`config.mk`:
```
export PLATFORM = ihp-sg13g2
export DESIGN_NAME = xadc_drp_responder
export DESIGN_NICKNAME = d
export VERILOG_FILES = /design/src/rtl/xadc_drp_responder.sv
export SDC_FILE = /design/constraint.sdc
export NUM_CORES = 1
export LEC_CHECK = 0
export CORE_UTILIZATION = 38
export CTS_CLUSTER_DIAMETER = 30
export DETAILED_ROUTE_END_ITERATION = 6
export DONT_BUFFER_PORTS = 1
export GPL_TIMING_DRIVEN = 0
export SKIP_CTS_REPAIR_TIMING = 1
export SLEW_MARGIN = 0
export SYNTH_ARGS = -nofsm -noshare
export SYNTH_HDL_FRONTEND = slang
export SYNTH_SLANG_ARGS = --single-unit
```
`constraint.sdc`:
```
create_clock -name clk -period 1.5 [get_ports clk]
set_clock_uncertainty 0.2 [all_clocks]
set_input_delay 0.3 -clock clk [delete_from_list [all_inputs] [get_ports clk]]
set_output_delay 0.3 -clock clk [all_outputs]
set_load 0.01 [all_outputs]
```
`src/rtl/xadc_drp_responder.sv`:
```
// xadc_drp_responder
//   Behavioural stand-in for the XADC hard block: a DRP slave plus a
//   free-running two-channel conversion sequencer (temperature, then VP/VN).
//   Raw 12-bit codes come from input ports and are stored MSB-justified.
//
// Parameters
//   CONV_CYCLES   busy cycles per conversion (4..255)
//   DRDY_LATENCY  cycles from accepted den_in to drdy_out (1..8)
//
// Ports
//   clk, rst            clock; synchronous active-high reset
//   den_in, dwe_in      DRP request strobe / write enable
//   daddr_in, di_in     DRP address / write data (sampled with den_in)
//   do_out, drdy_out    DRP read data (zero outside drdy) / completion pulse
//   temp_sample         raw temperature code, captured at temperature eoc
//   vpvn_sample         raw VP/VN code, captured at VP/VN eoc
//   busy_out            conversion in progress
//   channel_out         channel being converted (0x00 temp, 0x03 VP/VN)
//   eoc_out, eos_out    end-of-conversion / end-of-sequence pulses
//   err_out             sticky: request arrived while a transaction was open
//
// Build option
//   XADC_EMU_MINMAX_EN  adds temperature max (0x20) and min (0x24) registers

module xadc_drp_responder #(
  parameter int unsigned CONV_CYCLES  = 26,
  parameter int unsigned DRDY_LATENCY = 2
) (
  input  logic        clk,
  input  logic        rst,
  input  logic        den_in,
  input  logic        dwe_in,
  input  logic [6:0]  daddr_in,
  input  logic [15:0] di_in,
  output logic [15:0] do_out,
  output logic        drdy_out,
  input  logic [11:0] temp_sample,
  input  logic [11:0] vpvn_sample,
  output logic        busy_out,
  output logic [4:0]  channel_out,
  output logic        eoc_out,
  output logic        eos_out,
  output logic        err_out
);

  localparam logic [7:0] CONV_LOAD  = 8'(CONV_CYCLES - 1);
  localparam logic [3:0] DRDY_LOAD  = 4'(DRDY_LATENCY - 1);
  localparam logic [4:0] CH_TEMP    = 5'h00;
  localparam logic [4:0] CH_VPVN    = 5'h03;

  // ---------------------------------------------------------------------------
  // Conversion sequencer
  // ---------------------------------------------------------------------------
  typedef enum logic {S_CONV_T, S_CONV_V} seq_state_t;

  seq_state_t  seq_q;
  logic [7:0]  conv_cnt_q;
  logic        busy_q;
  logic        eoc_q;
  logic        eos_q;
  logic [4:0]  chan_q;
  logic [15:0] temp_res_q;
  logic [15:0] vpvn_res_q;
  logic [15:0] temp_new_d;
`ifdef XADC_EMU_MINMAX_EN
  logic [15:0] tmax_q;
  logic [15:0] tmin_q;
`endif

  assign temp_new_d = {temp_sample, 4'h0};

  // The counter is reloaded on the eoc edge and held through the eoc cycle,
  // so busy covers CONV_CYCLES cycles and the period is CONV_CYCLES+1.
  always_ff @(posedge clk) begin
    if (rst) begin
      seq_q      <= S_CONV_T;
      conv_cnt_q <= CONV_LOAD;
      busy_q     <= 1'b1;
      eoc_q      <= 1'b0;
      eos_q      <= 1'b0;
      chan_q     <= CH_TEMP;
      temp_res_q <= '0;
      vpvn_res_q <= '0;
`ifdef XADC_EMU_MINMAX_EN
      tmax_q     <= '0;
      tmin_q     <= '1;
`endif
    end else if (eoc_q) begin
      eoc_q  <= 1'b0;
      eos_q  <= 1'b0;
      busy_q <= 1'b1;
    end else if (conv_cnt_q == 8'd0) begin
      eoc_q      <= 1'b1;
      busy_q     <= 1'b0;
      conv_cnt_q <= CONV_LOAD;
      case (seq_q)
        S_CONV_T: begin
          temp_res_q <= temp_new_d;
`ifdef XADC_EMU_MINMAX_EN
          if (temp_new_d > tmax_q) tmax_q <= temp_new_d;
          if (temp_new_d < tmin_q) tmin_q <= temp_new_d;
`endif
          eos_q  <= 1'b0;
          seq_q  <= S_CONV_V;
          chan_q <= CH_VPVN;
        end
        default: begin
          vpvn_res_q <= {vpvn_sample, 4'h0};
          eos_q      <= 1'b1;
          seq_q      <= S_CONV_T;
          chan_q     <= CH_TEMP;
        end
      endcase
    end else begin
      conv_cnt_q <= conv_cnt_q - 8'd1;
    end
  end

  assign busy_out    = busy_q;
  assign channel_out = chan_q;
  assign eoc_out     = eoc_q;
  assign eos_out     = eos_q;

  // ---------------------------------------------------------------------------
  // DRP slave
  // ---------------------------------------------------------------------------
  typedef enum logic {D_IDLE, D_WAIT} drp_state_t;

  drp_state_t  drp_q;
  logic [3:0]  dcnt_q;
  logic [6:0]  addr_q;
  logic        we_q;
  logic [15:0] wdata_q;
  logic        drdy_q;
  logic [15:0] do_q;
  logic        err_q;
  logic [15:0] cfg0_q;
  logic [15:0] cfg1_q;
  logic [15:0] cfg2_q;

  logic [6:0]  sel_addr_d;
  logic        sel_we_d;
  logic [15:0] sel_data_d;
  logic        fire_d;
  logic [15:0] rdata_d;

  // With DRDY_LATENCY=1 the transaction completes on the accepting edge, so
  // the request fields are taken straight from the ports while idle.
  always_comb begin
    sel_addr_d = addr_q;
    sel_we_d   = we_q;
    sel_data_d = wdata_q;
    if (drp_q == D_IDLE) begin
      sel_addr_d = daddr_in;
      sel_we_d   = dwe_in;
      sel_data_d = di_in;
    end
  end

  always_comb begin
    fire_d = 1'b0;
    if (drp_q == D_IDLE)
      fire_d = den_in && (DRDY_LATENCY == 1);
    else
      fire_d = !drdy_q && (dcnt_q == 4'd1);
  end

  // Reads see register contents from before the completing edge, so a result
  // updated on that same edge returns its previous value.
  always_comb begin
    rdata_d = '0;
    case (sel_addr_d)
      7'h00:   rdata_d = temp_res_q;
      7'h03:   rdata_d = vpvn_res_q;
      7'h40:   rdata_d = cfg0_q;
      7'h41:   rdata_d = cfg1_q;
      7'h42:   rdata_d = cfg2_q;
`ifdef XADC_EMU_MINMAX_EN
      7'h20:   rdata_d = tmax_q;
      7'h24:   rdata_d = tmin_q;
`endif
      default: rdata_d = '0;
    endcase
  end

  // drdy_q marks the last D_WAIT cycle; a request seen then is still an error.
  always_ff @(posedge clk) begin
    if (rst) begin
      drp_q   <= D_IDLE;
      dcnt_q  <= '0;
      addr_q  <= '0;
      we_q    <= 1'b0;
      wdata_q <= '0;
      drdy_q  <= 1'b0;
      do_q    <= '0;
      err_q   <= 1'b0;
      cfg0_q  <= '0;
      cfg1_q  <= '0;
      cfg2_q  <= '0;
    end else begin
      drdy_q <= fire_d;
      do_q   <= (fire_d && !sel_we_d) ? rdata_d : '0;

      if (fire_d && sel_we_d) begin
        case (sel_addr_d)
          7'h40:   cfg0_q <= sel_data_d;
          7'h41:   cfg1_q <= sel_data_d;
          7'h42:   cfg2_q <= sel_data_d;
          default: ;
        endcase
      end

      case (drp_q)
        D_IDLE: begin
          if (den_in) begin
            drp_q   <= D_WAIT;
            addr_q  <= daddr_in;
            we_q    <= dwe_in;
            wdata_q <= di_in;
            dcnt_q  <= DRDY_LOAD;
          end
        end
        default: begin
          if (den_in) err_q <= 1'b1;
          if (drdy_q)
            drp_q <= D_IDLE;
          else if (dcnt_q != 4'd1)
            dcnt_q <= dcnt_q - 4'd1;
        end
      endcase
    end
  end

  assign do_out   = do_q;
  assign drdy_out = drdy_q;
  assign err_out  = err_q;

endmodule
```
==> flow_summary_export.csv, run 1 <==
group,metric,value,unit
run_status,status,"finished with violations",
run_status,violations,"fanout limit, setup timing",
floorplanning,rows,47,
min_path,hold_class,"input port to register",
placement,portBuffers,0,
timing,drv_fanout,1,
timing,timing.fmax,629,MHz
critical_path,cp-start-kind,"register",
power_and_ir_drop,switching_power,1700,µW
synthesis,syn_area_per_cell,16.6,µm²
critical_path,critPathArrivalTime,1.63,ns
detailed_routing,initialDrtViolationCount,353,
cells_and_area,area_growth,51.7,%
timing,setup_ws,-0.0901,ns
cts,cts_sinks,131,
timing,finalSetupTns,-1.18,ns
timing,worst_pin_slew,0.322,ns
detailed_routing,wirelength,31000,µm
placement,gp_congestion,0.473,
detailed_routing,wire_per_inst,28.3,µm
global_route,gr-usage-all-layers,0.0797,
detailed_routing,drcViolationCount,0,
placement,place_hpwl,21300,µm
power_and_ir_drop,p_clk_frac,0.442,
power_and_ir_drop,power_density,543,mW/mm²
detailed_routing,ant_nets,0,
power_and_ir_drop,switching_share,0.169,
floorplanning,dieHeight,215,µm
synthesis,yosysWarnings,1,
global_route,grt_max_degree,17,
placement,placed_area,0.0136,mm²
floorplanning,n_tap_cell,0,
detailed_routing,vias,6259,
placement,pre_cts_ws,-0.843,ns
synthesis,synthDistinctLibCells,33,
critical_path,cp.required,1.54,ns
global_route,grt_util_metal2,0.196,
global_route,grt_pass1_vias,5647,
floorplanning,pin_count,77,
timing,min_period,1.59,ns
cells_and_area,layout.nets,1146,
global_route,antenna_found_initial,0,
detailed_routing,drtPass1Iterations,4,
floorplanning,dieArea,0.0460,mm²
cts,h-tree-depth,5,
power_and_ir_drop,ir_drop,13.2,mV
cts,cts-root-buf,"buf_8",
cells_and_area,diodes,0,
cts,cts_buffers,49,
timing,setup_viol_count_final,45,
global_route,grt_overflow_total,0,
timing,hold_ws,0.000817,ns
critical_path,crit_type,"register to register",
global_route,busiest_layer,"Metal2",
floorplanning,core,0.0318,mm²
critical_path,path_max_fanout,8,
cts,clockBufferDepth,3,
run,drv_cap,0,
detailed_routing,via_per_inst,5.71,
power_and_ir_drop,internal_power,8390,µW
global_route,grt_pass1_wl,40500,µm
timing,hold_viol,0,
critical_path,endpoint_kind,"register",
cells_and_area,fillers,1620,
power_and_ir_drop,p_seq_frac,0.479,
floorplanning,start_util,0.385,
power_and_ir_drop,leakagePower,1.00,µW
cells_and_area,stdcell_area,0.0186,mm²
cts,clock_latency,0.37,ns
cts,cts_tree,"built",
power_and_ir_drop,p_comb_frac,0.079,
timing,slew_headroom,0.871,
global_route,grt_use_metal4,0,
cts,clk_pin_slew,0.03,ns
floorplanning,fp.dieW,215,µm
synthesis,netlist_area,0.0123,mm²
synthesis,syn_inst,740,
synthesis,synth_sequential_area_ratio,0.524,
timing,rsz0062_at_grt,"yes",
timing,final-max-slew-violation-count,0,
cells_and_area,drive_gt1_frac,0.265,
global_route,metal3_usage,0.130,
synthesis,ys_ff_latch,131,
timing,period_share,1.06,
## synth_stat cells, drive strengths merged
| cell type | n | area share |
|---|---|---|
| tiehi | 1 | 0.00059 |
| nand2 | 137 | 0.081 |
| a21oi | 99 | 0.074 |
| tielo | 1 | 0.00059 |
| nand4 | 2 | 0.0018 |
| a21o | 1 | 0.0010 |
| xnor2 | 4 | 0.0047 |
| nand3 | 7 | 0.0052 |
| or3 | 1 | 0.0010 |
| a22oi | 40 | 0.035 |
| nor3 | 33 | 0.035 |
| buf | 64 | 0.058 |
| or2 | 17 | 0.013 |
| mux2 | 24 | 0.036 |
| nor4 | 6 | 0.0062 |
| a221oi | 2 | 0.0024 |
| or4 | 1 | 0.0012 |
| o21ai | 17 | 0.013 |
| xor2 | 2 | 0.0024 |
| inv | 19 | 0.0084 |
| dfrbpq | 131 | 0.52 |
| and2 | 15 | 0.011 |
| nand3b | 2 | 0.0021 |
| nor2 | 32 | 0.019 |
| nand2b | 39 | 0.029 |
| nor2b | 43 | 0.036 |
## power by group through the flow
stage	Combinational [µW]	Sequential [µW]	Clock [µW]
CTS	430	4830	4490
floorplan	298	4860	0
global route	858	4840	4680
detailed placement	428	4860	0
global placement	389	4860	0
finish	799	4840	4460
## registers in the layout, summed over array words and instances, names as in the netlist
register	cells
cfg0_q	16
cfg1_q	16
cfg2_q	16
do_out	16
wdata_q	16
temp_res_q	12
vpvn_res_q	12
conv_cnt_q	8
addr_q	7
dcnt_q	4
busy_out	1
channel_out	1
drdy_out	1
drp_q	1
eoc_out	1
eos_out	1
err_out	1
we_q	1
## routing by layer
metal | up-vias | share of wire | wire length, µm
Metal5 | - | 0 | 0
Metal4 | 0 | 0.040 | 1240
Metal3 | 178 | 0.43 | 13300
Metal2 | 2903 | 0.53 | 16500
Metal1 | 3178 | - | -
## cells in the final DEF (no fill, tap or decap), types with 21 or more instances in the layout
cell,instances
nand2_2,39
buf_16,46
buf_1,86
dlygate4sd3_1,50
nor2b_1,24
a21oi_2,34
buf_8,76
a22oi_1,40
nor3_2,21
nand2_1,98
dfrbpq_1,124
a21oi_1,65
nor2_1,29
tiehi,131
inv_1,22
nand2b_1,36
## through the flow
stage | utilization | power (µW) | cells
CTS | 0.474 | 9750 | 972
finish | 0.584 | 10100 | 1096
detailed placement | 0.426 | 5290 | 920
floorplan | - | 5160 | 872
global route | 0.584 | 10400 | 1096
global placement | 0.415 | 5250 | 872
## worst max-delay path, stage by stage, from the launching register on
cell      delay, ns
dfrbpq_1       0.18
buf_8          0.09
buf_16         0.07
buf_16         0.07
buf_16         0.07
buf_16         0.08
buf_16         0.07
buf_16         0.07
buf_16         0.08
buf_16         0.08
mux2_2         0.18
buf_2          0.10
nor2b_1        0.07
nor3_1         0.04
## cell families after synthesis
kind of cell	after synthesis	synth area share
other	2	0.00118
buffers and inverters	83	0.0662
AOI/OAI and AO/OA	159	0.125
muxes	24	0.0355
xor gates and xnor gates	6	0.00711
and+or+nand+nor	335	0.241
DFF	131	0.524
## area by class of cell
| class | instances | area [µm²] | share of cell area |
|---|---|---|---|
| Clock inverter | 3 | 16.3 | 0.000879 |
| Timing Repair Buffer | 178 | 3000 | 0.161 |
| Clock buffer | 49 | 1500 | 0.0809 |
| Tie cell | 134 | 973 | 0.0523 |
| Inverter | 19 | 103 | 0.00557 |
| Buffer | 58 | 1110 | 0.0600 |
| Multi-Input combinational cell | 524 | 5450 | 0.293 |
| Sequential cell | 131 | 6430 | 0.346 |
## worst paths after layout
kind         startpoint         end  slack [ns]  cells past startpoint
min reg2reg  wdata_q[4]  wdata_q[4]        0.10                      2
min            di_in[1]   cfg0_q[1]      0.0008                      3
max reg2reg       drp_q   cfg1_q[2]       -0.09                     13
max               drp_q   cfg1_q[2]       -0.09                     13
Note: power is estimated with default switching activity, not from simulation.
==> inputs of run 2 (changes only) <==
Settings changed: CELL_PAD_IN_SITES_DETAIL_PLACEMENT from default to 1, CELL_PAD_IN_SITES_GLOBAL_PLACEMENT from default to 1, PLACE_DENSITY_LB_ADDON from default to 0.1.
==> run 2 against run 1 <==
Net effect: the flow finishes with violations (hold timing, fanout limit, setup timing); clock power up 1%; sequential cell count stayed put; sequential share of layout area increased by 0.71 points; sequential power about the same; via count shrank 2.1%; setup slack got worse by 0.037 ns; count of clock-buffer cells in the layout unchanged; worst hold slack lost 0.16 ns; core utilization is 1.2 points lower; combinational power is 3.1% lower; register-to-register slack got worse by 0.04 ns; critical path type unchanged; highest routed layer unchanged.
==> flow_summary_export.csv, run 2 (synthesized netlist as in run 1, its figures left out) <==
group,metric,value,unit
cts,clockBufferDepth,3,
timing,final-max-slew-violation-count,0,
detailed_routing,via_per_inst,5.66,
detailed_routing,drcViolationCount,0,
floorplanning,dieHeight,215,µm
cts,cts_tree,"built",
power_and_ir_drop,ir_drop,8.84,mV
detailed_routing,wl_metal2,19300,µm
cts,cts-root-buf,"buf_8",
cells_and_area,area_growth,48.6,%
cts,h-tree-depth,5,
cells_and_area,layout_commonest_cell,"tiehi",
detailed_routing,wl_metal4,612,µm
cts,cts_buffers,49,
timing,worst_pin_slew,0.334,ns
global_route,gr-usage-all-layers,0.0903,
placement,placed_cells,919,
cells_and_area,layout_common_cells,"tiehi, dfrbpq_1, nand2_1, buf_1, buf_8",
floorplanning,rows,47,
timing,setup_viol_count_final,65,
detailed_routing,wire_per_inst,31.8,µm
floorplanning,core,0.0318,mm²
placement,place_hpwl,24500,µm
cells_and_area,diodes,0,
timing,period_share,1.08,
critical_path,cp.required,1.54,ns
detailed_routing,initialDrtViolationCount,266,
global_route,grt_overflow_total,0,
floorplanning,fp.dieW,215,µm
critical_path,crit_type,"register to register",
placement,portBuffers,0,
global_route,grt_util_metal2,0.224,
min_path,hold_class,"input port to register",
timing,hold_viol,3,
run_status,violations,"hold timing, fanout limit, setup timing",
run,drv_cap,0,
timing,min_period,1.63,ns
critical_path,critPathSlowestCell,"dfrbpq_2",
cells_and_area,layout.nets,1133,
critical_path,path_cells,"nor2b_2 -> nand4_1 -> buf_2 -> buf_1 -> nor3_2 -> buf_8 -> buf_16 -> buf_16 -> nand2b_1 -> a21oi_1",
timing,hold_ws,-0.164,ns
cts,cts_sinks,131,
critical_path,r2r_cells,10,
global_route,grt_pass1_wl,45500,µm
power_and_ir_drop,leakagePower,0.910,µW
placement,gp_congestion,0.477,
detailed_routing,ant_nets,0,
timing,drv_fanout,1,
timing,rsz0062_at_grt,"yes",
floorplanning,dieArea,0.0460,mm²
detailed_routing,metal3WireLength,14500,µm
detailed_routing,vias,6128,
timing,finalSetupTns,-3.30,ns
global_route,busiest_layer,"Metal2",
min_path,worstHoldPathCells,2,
global_route,grt_use_metal4,0,
cts,clock_latency,0.38,ns
critical_path,crit_path_max_incr_delay,0.21,ns
global_route,metal3_usage,0.145,
cells_and_area,final_cells,1083,
detailed_routing,drtPass1Iterations,4,
floorplanning,n_tap_cell,0,
timing,setup_ws,-0.127,ns
critical_path,path_max_fanout,8,
cells_and_area,post-route-util,0.572,
cells_and_area,drive_gt1_frac,0.268,
global_route,grt_pass1_vias,6019,
global_route,antenna_found_initial,0,
critical_path,cp-start-kind,"register",
critical_path,endpoint_kind,"register",
cells_and_area,fillers,1991,
timing,slew_headroom,0.867,
power_and_ir_drop,power_density,556,mW/mm²
global_route,grt_max_degree,17,
floorplanning,start_util,0.385,
timing,timing.fmax,615,MHz
cts,clk_pin_slew,0.03,ns
critical_path,cp_common_cell,"buf_16",
placement,pre_cts_ws,-0.895,ns
detailed_routing,wirelength,34500,µm
floorplanning,pin_count,77,
run_status,status,"finished with violations",
critical_path,critPathArrivalTime,1.67,ns
[run 2: path summary, 6_finish.rpt]
kind                  start        endpoint  slack (ns)
max               dcnt_q[0]       cfg0_q[5]       -0.13
min          temp_sample[8]  temp_res_q[12]       -0.16
max reg2reg       dcnt_q[0]       cfg0_q[5]       -0.13
min reg2reg     wdata_q[12]     wdata_q[12]        0.10
[run 2: where the power goes]
| group | internal (µW) | total, µW | switching, µW |
|---|---|---|---|
| Combinational | 392 | 774 | 382 |
| Clock | 3160 | 4510 | 1340 |
| Sequential | 4810 | 4840 | 31.6 |
| Total | 8360 | 10100 | 1760 |
[run 2: per-stage QoR]
stage | cell area (µm²) | power (µW)
after floorplan | 13200 | 5160
after global placement | 13200 | 5260
after detailed placement | 13600 | 5310
after CTS | 15100 | 9800
after global routing | 18200 | 10400
final | 18200 | 10100
[run 2: routing by layer]
metal	up-vias	part of all wire
Metal1	3135	-
Metal4	0	0.018
Metal5	-	0
Metal2	2912	0.56
Metal3	81	0.42
[run 2: worst max-delay path, delay by kind of cell (launching register included)]
kind | cells | cell delay (ns)
buffers and inverters | 5 | 0.51
AND/OR/NAND/NOR | 4 | 0.48
flip-flops | 1 | 0.21
AO/OA/AOI/OAI | 1 | 0.10
[run 2: cell type report]
cell class | count | area [µm²] | area share
Sequential cell | 131 | 6430 | 0.353
Multi-Input combinational cell | 524 | 5460 | 0.300
Timing Repair Buffer | 164 | 2720 | 0.150
Clock buffer | 49 | 1500 | 0.0826
Buffer | 59 | 1000 | 0.0549
Tie cell | 134 | 973 | 0.0534
Inverter | 19 | 103 | 0.00568
Clock inverter | 3 | 16.3 | 0.000897
